--- src/rtl/drum_pkg.sv ---
// Shared constants and FSM state type for the drum accumulator.
package drum_pkg;

  localparam int unsigned PROD_W_DEF = 16;
  localparam int unsigned ACC_W_DEF  = 24;

  typedef enum logic {
    ST_ACC,
    ST_DONE
  } state_e;

endpackage

--- src/rtl/drum_sat_add.sv ---
// Combinational signed adder with overflow detect.
// DRUM_ACCUM_SAT_EN: when defined, an overflowing sum clamps to the signed extreme.
module drum_sat_add #(
  parameter int unsigned ACC_W = 24
) (
  input  logic [ACC_W-1:0] a_i,
  input  logic [ACC_W-1:0] b_i,
  output logic [ACC_W-1:0] sum_o,
  output logic             ovf_o
);

  localparam logic [ACC_W-1:0] MaxPos = {1'b0, {(ACC_W-1){1'b1}}};
  localparam logic [ACC_W-1:0] MaxNeg = {1'b1, {(ACC_W-1){1'b0}}};

  logic [ACC_W-1:0] raw;

  // Signed overflow: operands share a sign that the wrapped result does not.
  always_comb begin
    raw   = a_i + b_i;
    ovf_o = (a_i[ACC_W-1] == b_i[ACC_W-1]) && (raw[ACC_W-1] != a_i[ACC_W-1]);
`ifdef DRUM_ACCUM_SAT_EN
    if (ovf_o) begin
      sum_o = a_i[ACC_W-1] ? MaxNeg : MaxPos;
    end else begin
      sum_o = raw;
    end
`else
    sum_o = raw;
`endif
  end

endmodule

--- src/rtl/drum_accum.sv ---
// Streaming signed dot-product accumulator behind the drum multiplier.
// Overflow mode selected by DRUM_ACCUM_SAT_EN (saturate when defined, wrap otherwise).
module drum_accum
  import drum_pkg::*;
#(
  parameter int unsigned PROD_W = PROD_W_DEF,
  parameter int unsigned ACC_W  = ACC_W_DEF,
  parameter int unsigned LEN    = 8
) (
  input  logic                       clk,
  input  logic                       rst_n,
  input  logic                       in_valid,
  output logic                       in_ready,
  input  logic [PROD_W-1:0]          in_prod,
  input  logic                       in_last,
  output logic                       out_valid,
  input  logic                       out_ready,
  output logic [ACC_W-1:0]           out_sum,
  output logic [$clog2(LEN+1)-1:0]   out_count,
  output logic                       out_ovf
);

  localparam int unsigned CNT_W = $clog2(LEN + 1);
  localparam logic [CNT_W-1:0] LenC = CNT_W'(LEN);

  state_e           state_q, state_d;
  logic [ACC_W-1:0] acc_q, acc_d;
  logic [CNT_W-1:0] cnt_q, cnt_d;
  logic             ovf_q, ovf_d;
  logic             in_ready_q, in_ready_d;
  logic             out_valid_q, out_valid_d;
  logic [ACC_W-1:0] out_sum_q, out_sum_d;
  logic [CNT_W-1:0] out_count_q, out_count_d;
  logic             out_ovf_q, out_ovf_d;

  logic [ACC_W-1:0] prod_ext;
  logic [ACC_W-1:0] add_sum;
  logic             add_ovf;
  logic [CNT_W-1:0] cnt_inc;
  logic             beat;

  assign prod_ext = ACC_W'($signed(in_prod));
  assign cnt_inc  = cnt_q + CNT_W'(1);
  // in_ready_q is only high in ST_ACC, so this also qualifies the state.
  assign beat     = in_valid & in_ready_q;

  drum_sat_add #(
    .ACC_W (ACC_W)
  ) u_add (
    .a_i   (acc_q),
    .b_i   (prod_ext),
    .sum_o (add_sum),
    .ovf_o (add_ovf)
  );

  // Next-state: accumulate beats, close the vector, release the result.
  always_comb begin
    state_d     = state_q;
    acc_d       = acc_q;
    cnt_d       = cnt_q;
    ovf_d       = ovf_q;
    out_sum_d   = out_sum_q;
    out_count_d = out_count_q;
    out_ovf_d   = out_ovf_q;
    case (state_q)
      ST_ACC: begin
        if (beat) begin
          acc_d       = add_sum;
          cnt_d       = cnt_inc;
          ovf_d       = ovf_q | add_ovf;
          out_sum_d   = add_sum;
          out_count_d = cnt_inc;
          out_ovf_d   = ovf_q | add_ovf;
          if ((cnt_inc == LenC) || in_last) begin
            state_d = ST_DONE;
          end
        end
      end
      ST_DONE: begin
        if (out_ready) begin
          state_d = ST_ACC;
          acc_d   = '0;
          cnt_d   = '0;
          ovf_d   = 1'b0;
        end
      end
      default: state_d = ST_ACC;
    endcase
    in_ready_d  = (state_d == ST_ACC);
    out_valid_d = (state_d == ST_DONE);
  end

  // State and output registers with synchronous active-low reset.
  always_ff @(posedge clk) begin
    if (!rst_n) begin
      state_q     <= ST_ACC;
      acc_q       <= '0;
      cnt_q       <= '0;
      ovf_q       <= 1'b0;
      in_ready_q  <= 1'b0;
      out_valid_q <= 1'b0;
      out_sum_q   <= '0;
      out_count_q <= '0;
      out_ovf_q   <= 1'b0;
    end else begin
      state_q     <= state_d;
      acc_q       <= acc_d;
      cnt_q       <= cnt_d;
      ovf_q       <= ovf_d;
      in_ready_q  <= in_ready_d;
      out_valid_q <= out_valid_d;
      out_sum_q   <= out_sum_d;
      out_count_q <= out_count_d;
      out_ovf_q   <= out_ovf_d;
    end
  end

  assign in_ready  = in_ready_q;
  assign out_valid = out_valid_q;
  assign out_sum   = out_sum_q;
  assign out_count = out_count_q;
  assign out_ovf   = out_ovf_q;

endmodule

--- config.mk ---
export PLATFORM = asap7
export DESIGN_NAME = drum_accum
export DESIGN_NICKNAME = d
export VERILOG_FILES = /design/src/rtl/drum_pkg.sv /design/src/rtl/drum_sat_add.sv /design/src/rtl/drum_accum.sv
export SDC_FILE = /design/constraint.sdc
export NUM_CORES = 1
export LEC_CHECK = 0
export ABC_CLOCK_PERIOD_IN_PS = 900
export BUFFER_PORTS_ARGS = -buffer_cell BUFx2_ASAP7_75t_R
export CAP_MARGIN = 0
export CORE_MARGIN = 1
export CORE_UTILIZATION = 62
export CORNER = TC
export DETAILED_ROUTE_END_ITERATION = 8
export GPL_TIMING_DRIVEN = 0
export HOLD_SLACK_MARGIN = 6.0
export PLACE_DENSITY_LB_ADDON = 0.2
export SLEW_MARGIN = 20
export SYNTH_ARGS = -nofsm -noshare
export SYNTH_HDL_FRONTEND = slang
export SYNTH_SLANG_ARGS = --single-unit
export TNS_END_PERCENT = 1
--- constraint.sdc ---
# times in ps, capacitances in fF
create_clock -name clk -period 900 [get_ports clk]
set_input_delay 135 -clock clk [delete_from_list [all_inputs] [get_ports clk]]
set_output_delay 135 -clock clk [all_outputs]
set_load 1 [all_outputs]
==> flow_summary.yaml, run 1 <==
outcome:
  outcome: "finished, final reports clean"
sta:
  max_freq_ghz: 2.48
  rsz_0062_raised_after_global_routing: "false"
  finalHoldViolCount: 0
  period_needed_ps: 403
  timing.final.max_slew_violations: 0
  fin_setup_tns_ps: 0
  setup_viol_count_final: 0
  fin_crit_sh_pct: 44.8
  worst_clock_skew_ps: 6.49
  maxSlewHeadroom_pct: 71.4
  worstMarginPinSlew_ps: 91.6
critical_path:
  worst_r2r_path_depth: 11
  path_buf_inv: 2
  rr_endpoint: "acc_q[20]"
  path_delay_family: "compound AO/OA/AOI/OAI gates"
  crit_fanout: 5
  cp_data_arrival_time_ps: 450
  critPathLaunch: "in_prod[0]"
  worst-r2r-setup-slack_ps: 502
  worst_ep_required_time_ps: 947
  slowest_stage: "AO211x2_ASAP7_75t_R"
  worst_path_largest_cell_delay_ps: 41
  cp.depth: 11
  end_kind: "register"
  path_common_cell: "AO221x1_ASAP7_75t_R"
  timing.rr.start: "acc_q[0]"
  crit_type: "input port to register"
  crit_path_start_kind: "input port"
  crit_path_cell_trace: "BUFx2, AND2x2, FAx1, INVx1, MAJx2, AO221x1, AND3x1, AO211x2, AO221x1, XNOR2x2, OAI22x1"
  cp-endpoint: "acc_q[20]"
clocking:
  clock-root-buffer: "BUFx2_ASAP7_75t_R"
  insertion_delay_ps: 67
  post_cts_hold_buffer_count: 0
  cts_setup_buffers: 0
  htree_levels: 3
  cts_inserted_buffers: 9
  clock_sink_count: 60
  clk_pin_slew_worst_paths_ps: 35
  post_cts.resized_instances: 0
  cts_buffer_depth: 2
  clock_tree_from_tritoncts: "done"
global_routing:
  globalRoutem2Util_pct: 24.3
  global_route.usage.m3_pct: 23.8
  total_routing_usage_reported_by_global_routing_pct: 11.2
  grt.m4_usage_pct: 2.82
  globalRouteOverflowTotal: 0
  grt_max_degree: 13
  grt_pass1_wl_mm: 2.17
  busiest_layer: "M2"
  vias_in_the_first_global_route: 4731
floorplan:
  start_util_pct: 64.0
  core_region_area_sq_um: 102
  die_height_um: 12.3
  placement_rows: 37
  i_o_pin_total: 52
  die_x_um: 12.3
  fp.dieArea_sq_um: 151
synthesis:
  avgSynthCellArea_sq_um: 0.120
  ys_seq_elements: 60
  postSynthNetCount: 568
  synth-warning-count: 1
  async_reset_ff_share_pct: 0
  ys_types: 43
  yosysSeqAreaShare_pct: 26.7
  synth-main-ff-cell: "DFFHQNx1_ASAP7_75t_R"
  synth.cell_area_sq_um: 65.6
  syn-instance-count: 546
placement:
  final_wtd_congestion: 0.594
  placedInstanceArea_sq_um: 71.5
  io_buffers: 51
  post-dp-hpwl_mm: 1.05
job:
  max_cap_violations: 0
cells_and_area:
  layout_common_cells: "83 x INVx1_ASAP7_75t_R, 80 x BUFx2_ASAP7_75t_R, 60 x DFFHQNx1_ASAP7_75t_R"
  flow.area_growth_from_synthesis_pct: 12.2
  layout.cells.most_common: "INVx1_ASAP7_75t_R"
  stdcell_area_sq_um: 73.6
  post_route_cells_drive_above_1_share_pct: 43.2
  nNetsFinal: 630
  num_antenna_cells: 0
pwr:
  worst_ir_drop_vdd_mv: 1.58
  power_density_relative_to_cell_area_mw_per_mm2: 3620
  p_leak_nw: 67.0
routing:
  detailedRoute.firstPassIterationCount: 2
  drt_first_iter_violations: 137
  vias: 5012
  finalWirelength_mm: 1.38
  drt.antenna.violating_nets: 0
  route.detailed.drc: 0
  via_per_inst: 7.30
  wl_per_cell_um: 2.00
worst_hold_path:
  worstHoldPathType: "register to register"
-- Yosys cell counts, types with 3 or more instances --
library cell	count	area share, %
XNOR2x2_ASAP7_75t_R	27	6.6
OA21x2_ASAP7_75t_R	37	5.8
INVx1_ASAP7_75t_R	83	5.5
OR2x2_ASAP7_75t_R	6	0.80
DFFHQNx1_ASAP7_75t_R	60	27
AOI211x1_ASAP7_75t_R	5	1.3
OA211x2_ASAP7_75t_R	13	2.3
AO22x1_ASAP7_75t_R	10	2.0
MAJx2_ASAP7_75t_R	4	0.80
XOR2x2_ASAP7_75t_R	10	2.4
OR3x1_ASAP7_75t_R	9	1.2
AO211x2_ASAP7_75t_R	5	1.8
AND2x2_ASAP7_75t_R	51	6.8
AO21x1_ASAP7_75t_R	31	4.1
OA31x2_ASAP7_75t_R	5	1.7
BUFx2_ASAP7_75t_R	20	2.2
AO221x1_ASAP7_75t_R	3	0.67
BUFx8_ASAP7_75t_R	4	1.1
OR4x1_ASAP7_75t_R	4	0.62
AND4x2_ASAP7_75t_R	3	0.53
NAND2x1_ASAP7_75t_R	36	4.8
OAI21x1_ASAP7_75t_R	3	0.53
NOR2x1_ASAP7_75t_R	20	2.7
AOI21x1_ASAP7_75t_R	9	1.6
AND4x1_ASAP7_75t_R	9	1.4
AOI22x1_ASAP7_75t_R	4	0.89
AND3x1_ASAP7_75t_R	34	4.5
AO32x1_ASAP7_75t_R	11	2.0
XNOR2x1_ASAP7_75t_R	6	1.6
OR5x1_ASAP7_75t_R	4	0.71
-- power breakdown --
part,internal [mW],switching [mW]
Clock,0.0393,0.0352
Sequential,0.0896,0.00537
Combinational,0.0486,0.0484
Total,0.177,0.0890
-- kinds of logic after synthesis --
family	share of synthesized area [%]
compound gates	26.7
xor+xnor	10.6
fa+ha+maj	1.56
buf+inv	9.49
flops	26.7
simple gates	24.9
-- worst min path at each step --
stage	endpoint	from	cells past startpoint	slack, ps
floorplan	acc_q[14]	acc_q[14]	1	58
global placement	acc_q[14]	acc_q[14]	1	59
detailed placement	acc_q[14]	acc_q[14]	1	61
CTS	acc_q[14]	acc_q[14]	1	59
global route	acc_q[14]	acc_q[14]	1	60
finish	acc_q[14]	acc_q[14]	1	59
-- layer usage --
| metal | wire [um] | share of wire (%) |
|---|---|---|
| M7 | 0 | 0 |
| M6 | 0 | 0 |
| M5 | 42 | 3.1 |
| M4 | 129 | 9.4 |
| M3 | 691 | 50 |
| M2 | 512 | 37 |
-- through the flow --
stage | cells | worst slack [ps] | hold WS (ps) | utilization [%] | power, mW
detailed placement | 671 | 436 | 60.6 | 69.7 | 0.195
finish | 687 | 497 | 58.7 | 71.8 | 0.266
global placement | 671 | 437 | 58.9 | 69.7 | 0.193
floorplan | 546 | 482 | 57.7 | - | 0.179
global route | 687 | 496 | 59.7 | 71.8 | 0.273
CTS | 687 | 503 | 59.2 | 71.8 | 0.266
-- state kept, by name, summed over array words and instances, names as in the netlist --
| name | flops |
|---|---|
| out_ovf | 1 |
| out_sum | 24 |
| acc_q | 24 |
| out_count | 4 |
| cnt_q | 4 |
| in_ready | 1 |
| ovf_q | 1 |
| out_valid | 1 |
-- final cells by class --
cell class	instances	area, sq um
Buffer	27	2.48
Clock buffer	12	1.74
Clock inverter	4	0.394
Fill cell	560	28.9
Inverter	85	3.75
Multi-Input combinational cell	374	41.9
Sequential cell	60	17.5
Tap cell	74	2.16
Timing Repair Buffer	51	3.72
Power figures use the tool's default switching activity.
==> inputs of run 2 (changes only) <==
Settings changed: ABC_AREA from default to 1, ABC_CLOCK_PERIOD_IN_PS 900 to 340, CORE_UTILIZATION 62 to 54.
Clock period 900 ps to 340 ps, I/O delays scaled along.
==> flow_summary.yaml, run 2 <==
outcome:
  outcome: "finished, final reports clean"
synthesis:
  synth_area_leaders: "DFFHQNx1_ASAP7_75t_R 27%, AOI21x1_ASAP7_75t_R 16%, NAND2x1_ASAP7_75t_R 13%"
  synth_top_cell_area_share_pct: 26.7
  ys_seq_elements: 60
  synth.cell_area_sq_um: 65.6
  synth-adder-area-share_pct: 0.311
  synth_largest_area_cell: "DFFHQNx1_ASAP7_75t_R"
  post_synth_most_frequent_cells: "121 x INVx1_ASAP7_75t_R, 101 x NAND2x1_ASAP7_75t_R, 91 x AOI21x1_ASAP7_75t_R"
  synth_compound_gate_area_share_pct: 29.3
  synthXorXnorAreaFrac_pct: 8.09
  async_reset_ff_share_pct: 0
  yosys.cell_count.top_type: "INVx1_ASAP7_75t_R"
  yosysSeqAreaShare_pct: 26.7
  synth-warning-count: 1
  synth-main-ff-cell: "DFFHQNx1_ASAP7_75t_R"
  postSynthNetCount: 611
  avgSynthCellArea_sq_um: 0.111
  ys_types: 31
  syn-instance-count: 589
  yosys.area_share.simple_pct: 25.2
  synth_comb_area_leader: "compound AO/OA/AOI/OAI gates"
critical_path:
  crit_path_cell_trace: "INVx2, NAND2x2, INVx2, FAx1, NOR3x1, NAND2x1, NOR2x1, OAI21x1, BUFx6f, AOI21x1, INVx1, AOI21x1, OAI21x1, AOI21x1"
  crit_type: "register to register"
  worst-r2r-setup-slack_ps: 17
  end_kind: "register"
  crit_fanout: 3
  crit_path_start_kind: "register"
  cp_data_arrival_time_ps: 379
  path_common_cell: "AOI21x1_ASAP7_75t_R"
  slowest_stage: "DFFHQNx1_ASAP7_75t_R"
  worst_path_largest_cell_delay_ps: 57
  worst_ep_required_time_ps: 397
routing:
  detailedRoute.firstPassIterationCount: 4
  vias: 4645
  drt_first_iter_violations: 61
  route.detailed.drc: 0
  wl_per_cell_um: 1.58
  finalWirelength_mm: 1.18
  highest_layer: "M5"
  m3RoutedLength_um: 597
  via_per_inst: 6.23
  m4RoutedLength_um: 87
  drt.antenna.violating_nets: 0
  m2_wire_length_um: 453
sta:
  max_freq_ghz: 3.10
  period_needed_ps: 323
  final_critical_path_setup_slack_ps: 17.3
  setup_viol_count_final: 0
  worstMarginPinSlew_ps: 78.3
  rsz_0062_raised_after_global_routing: "false"
  finalHoldViolCount: 0
  worst_clock_skew_ps: 4.87
  fin_crit_sh_pct: 94.9
  maxSlewHeadroom_pct: 75.5
  timing.final.max_slew_violations: 0
floorplan:
  core_region_area_sq_um: 118
  placement_rows: 40
  i_o_pin_total: 52
  fp.dieArea_sq_um: 170
  start_util_pct: 55.4
  die_x_um: 13.0
  die_height_um: 13.0
cells_and_area:
  layout_common_cells: "117 x INVx1_ASAP7_75t_R, 100 x NAND2x1_ASAP7_75t_R, 91 x AOI21x1_ASAP7_75t_R"
  post_route_cells_drive_above_1_share_pct: 25.6
  flow.area_growth_from_synthesis_pct: 14.3
  layoutNonFillerInstCount: 745
  final_core_utilization_pct: 63.3
  num_antenna_cells: 0
  nNetsFinal: 682
  layout.cells.most_common: "INVx1_ASAP7_75t_R"
global_routing:
  grt_max_degree: 12
  vias_in_the_first_global_route: 4703
  globalRouteOverflowTotal: 0
  total_routing_usage_reported_by_global_routing_pct: 9.27
  grt_pass1_wl_mm: 2.02
clocking:
  clock_tree_from_tritoncts: "done"
  htree_levels: 3
  cts_buffer_depth: 2
  insertion_delay_ps: 64
  clk_pin_slew_worst_paths_ps: 22
  clock-root-buffer: "BUFx4_ASAP7_75t_R"
  clock_sink_count: 60
  cts_inserted_buffers: 9
worst_hold_path:
  worstHoldPathType: "input port to register"
pwr:
  worst_ir_drop_vdd_mv: 4.95
  power_density_relative_to_cell_area_mw_per_mm2: 8320
  p_leak_nw: 66.2
placement:
  placedCellCount: 720
  worst_slack_after_detailed_placement_ps: -29.4
  post-dp-hpwl_um: 953
  io_buffers: 51
  final_wtd_congestion: 0.572
job:
  max_cap_violations: 0
==> run 2: power by group <==
part / leakage [nW] / switching [mW] / total (mW) / internal [mW]
Sequential: 13.3 / 0.00831 / 0.235 / 0.227
Combinational: 49.6 / 0.105 / 0.175 / 0.0699
Clock: 3.27 / 0.0845 / 0.214 / 0.130
Total: 66.2 / 0.198 / 0.624 / 0.426
==> run 2: repair_timing <==
action	in CTS	in global routing
hold buffers	1	0
pin swaps	5	5
endpoints found under the setup margin	12	12
endpoints found under the hold margin	1	0
resized for setup	2	3
setup buffers	3	5
gates cloned	0	0
==> run 2: through the flow <==
step           hold slack [ps]  cell area, sq um  setup TNS, ps  power [mW]
6_report                  18.9              75.0              0       0.624
5_1_grt                   16.5              75.0              0       0.645
4_1_cts                   16.0              74.5              0       0.626
3_5_place_dp              66.8              71.6           -224       0.417
3_3_place_gp              66.9              71.6           -195       0.414
2_1_floorplan             58.0              65.6              0       0.388
==> run 2: worst paths after layout <==
check	start	to	cells after the start
worst max-delay path	acc_q[0]	acc_q[22]	14
worst min-delay path	out_ready	ovf_q	3
worst max register to register	acc_q[0]	acc_q[22]	14
worst min register to register	ovf_q	ovf_q	2
==> run 2: cell families after synthesis <==
logic type | after synthesis
AND/OR/NAND/NOR | 180
AO/OA/AOI/OAI | 173
buffers and inverters | 142
flip-flops | 60
XOR/XNOR | 33
adder cells (fa/ha/maj) | 1
==> run 2: area by class of cell <==
cell class / count / area (sq um)
inverter: 125 / 5.58
sequential: 60 / 17.5
multi-input combinational: 387 / 41.3
fill: 662 / 43.4
timing repair buffer: 60 / 4.55
buffer: 17 / 1.33
clock buffer: 14 / 2.19
tap: 80 / 2.33
clock inverter: 2 / 0.204
==> run 2: per-layer routing <==
| layer | up-vias | track usage (%) |
|---|---|---|
| M4 | 48 | 2.90 |
| M2 | 2454 | 19.8 |
| M6 | 0 | 0 |
| M1 | 1962 | - |
| M3 | 181 | 19.6 |
| M5 | 0 | 2.77 |
| M7 | - | 0 |
==> run 2: worst max-delay path, delay by kind of cell, from the launching register on <==
family                     cells  cell delay [ps]
and+or+nand+nor                4               88
AOI/OAI and AO/OA              5               75
buffers and inverters          4               62
DFF                            1               57
adders and majority gates      1               32
==> inputs of run 3 (changes only) <==
Settings changed: CTS_BUF_LIST from default to BUFx16f_ASAP7_75t_R, RECOVER_POWER from default to 50.
==> flow_summary.yaml, run 3 (synthesis gave the netlist of run 2 again) <==
routing:
  vias: 4633
  via_per_inst: 6.23
  wl_per_cell_um: 1.59
  detailedRoute.firstPassIterationCount: 4
  m3RoutedLength_um: 607
  route.detailed.drc: 0
  m2_wire_length_um: 456
  drt.antenna.violating_nets: 0
  m4RoutedLength_um: 84
  finalWirelength_mm: 1.19
  drt_first_iter_violations: 49
sta:
  setup_viol_count_final: 0
  fin_crit_sh_pct: 95.0
  timing.final.max_slew_violations: 0
  finalHoldViolCount: 0
  maxSlewHeadroom_pct: 75.6
  max_freq_ghz: 3.10
  worst_clock_skew_ps: 4.22
  fin_hold_ws_ps: 28.0
  period_needed_ps: 323
  worstMarginPinSlew_ps: 78.1
  rsz_0062_raised_after_global_routing: "true"
critical_path:
  slowest_stage: "DFFHQNx1_ASAP7_75t_R"
  path_common_cell: "OAI21x1_ASAP7_75t_R"
  crit_path_cell_trace: "INVx2, NAND2x2, INVx2, FAx1, NOR3x1, OAI21x1, OAI21x1, AOI21x1, OAI21x1, OR2x2, NAND2x2, AOI21x1"
  worst_r2r_path_depth: 12
  worst_ep_required_time_ps: 378
  cp_data_arrival_time_ps: 361
  crit_fanout: 4
  worst_path_largest_cell_delay_ps: 53
  crit_path_start_kind: "register"
  cp.depth: 12
  end_kind: "register"
  path_buf_inv: 2
  crit_type: "register to register"
  path_delay_family: "compound AO/OA/AOI/OAI gates"
pwr:
  worst_ir_drop_vdd_mv: 8.16
  p_leak_nw: 69.0
  power_density_relative_to_cell_area_mw_per_mm2: 9760
  totalPowerFinal_mw: 0.747
cells_and_area:
  multi_input_area_sq_um: 41.4
  flow.area_growth_from_synthesis_pct: 16.6
  regArea_sq_um: 17.5
  post_route_cells_drive_above_1_share_pct: 25.5
  stdcell_area_sq_um: 76.5
  fillers: 650
  layout_common_cells: "118 x INVx1_ASAP7_75t_R, 99 x NAND2x1_ASAP7_75t_R, 91 x AOI21x1_ASAP7_75t_R"
  num_antenna_cells: 0
  final_core_utilization_pct: 64.6
  nNetsFinal: 681
  layout.cells.most_common: "INVx1_ASAP7_75t_R"
global_routing:
  total_routing_usage_reported_by_global_routing_pct: 9.29
  grt_max_degree: 12
  globalRouteOverflowTotal: 0
  grt_pass1_wl_mm: 2.03
  vias_in_the_first_global_route: 4704
clocking:
  clock-root-buffer: "BUFx16f_ASAP7_75t_R"
  clock_tree_from_tritoncts: "done"
  htree_levels: 3
  clock_sink_count: 60
  cts_buffer_depth: 2
  cts_inserted_buffers: 9
  clk_pin_slew_worst_paths_ps: 11
  insertion_delay_ps: 48
floorplan:
  start_util_pct: 55.4
  die_height_um: 13.0
  placement_rows: 40
  i_o_pin_total: 52
  fp.dieArea_sq_um: 170
  die_x_um: 13.0
  core_region_area_sq_um: 118
worst_hold_path:
  cell_depth_of_the_worst_hold_path: 2
  worstHoldPathType: "input port to register"
placement:
  final_wtd_congestion: 0.572
  placedInstanceArea_sq_um: 71.6
  post-dp-hpwl_um: 953
  io_buffers: 51
job:
  max_cap_violations: 0
outcome:
  outcome: "finished, final reports clean"
run 3: timing repair:
item                                    CTS  global route
hold buffers                              0             0
gates resized for setup                   2             4
pin swaps                                 5             8
setup buffers                             3             5
endpoints found under the setup margin   12            12
run 3: metrics by stage:
step	cells	setup WS (ps)	TNS [ps]
5_1_grt	744	-2.84	-8.80
3_5_place_dp	720	-29.4	-224
3_3_place_gp	720	-26.0	-195
2_1_floorplan	589	4.82	0
6_report	744	16.9	0
4_1_cts	739	0.872	0
run 3: where the power goes:
part           internal, mW  leakage, nW  total [mW]  switching, mW
registers             0.231         13.3       0.239        0.00832
clock network         0.226         6.01       0.332          0.106
logic                0.0698         49.6       0.175          0.105
total                 0.527         69.0       0.747          0.220
run 3: worst paths after layout:
kind              startpoint         to  slack, ps
setup / recovery    acc_q[0]  acc_q[20]         17
hold / removal         rst_n  out_valid         28
setup reg to reg    acc_q[0]  acc_q[20]         17
hold reg to reg        ovf_q      ovf_q         68
run 3: worst register-to-register path: cells and delay by family, from the launching register on:
family / cells / stage delay (ps)
and+or+nand+nor: 4 / 96
adders and majority gates: 1 / 32
DFF: 1 / 53
AOI/OAI and AO/OA: 5 / 106
buffers and inverters: 2 / 27
run 3: final cells by class:
cell class                 count  share of cell area, %
clock buffer                  11                   4.61
multi-input combinational    387                   54.1
timing repair buffer          59                   5.85
inverter                     125                   7.30
clock inverter                 5                  0.477
buffer                        17                   1.73
sequential                    60                   22.9
tap                           80                   3.05
run 3: routing by layer:
metal / global-route usage [%] / part of all wire (%) / up-vias
M1: - / - / 1960
M2: 19.9 / 38 / 2453
M3: 19.7 / 51 / 173
M4: 3.04 / 7.1 / 47
M5: 2.50 / 3.0 / 0
M6: 0 / 0 / 0
M7: 0 / 0 / -
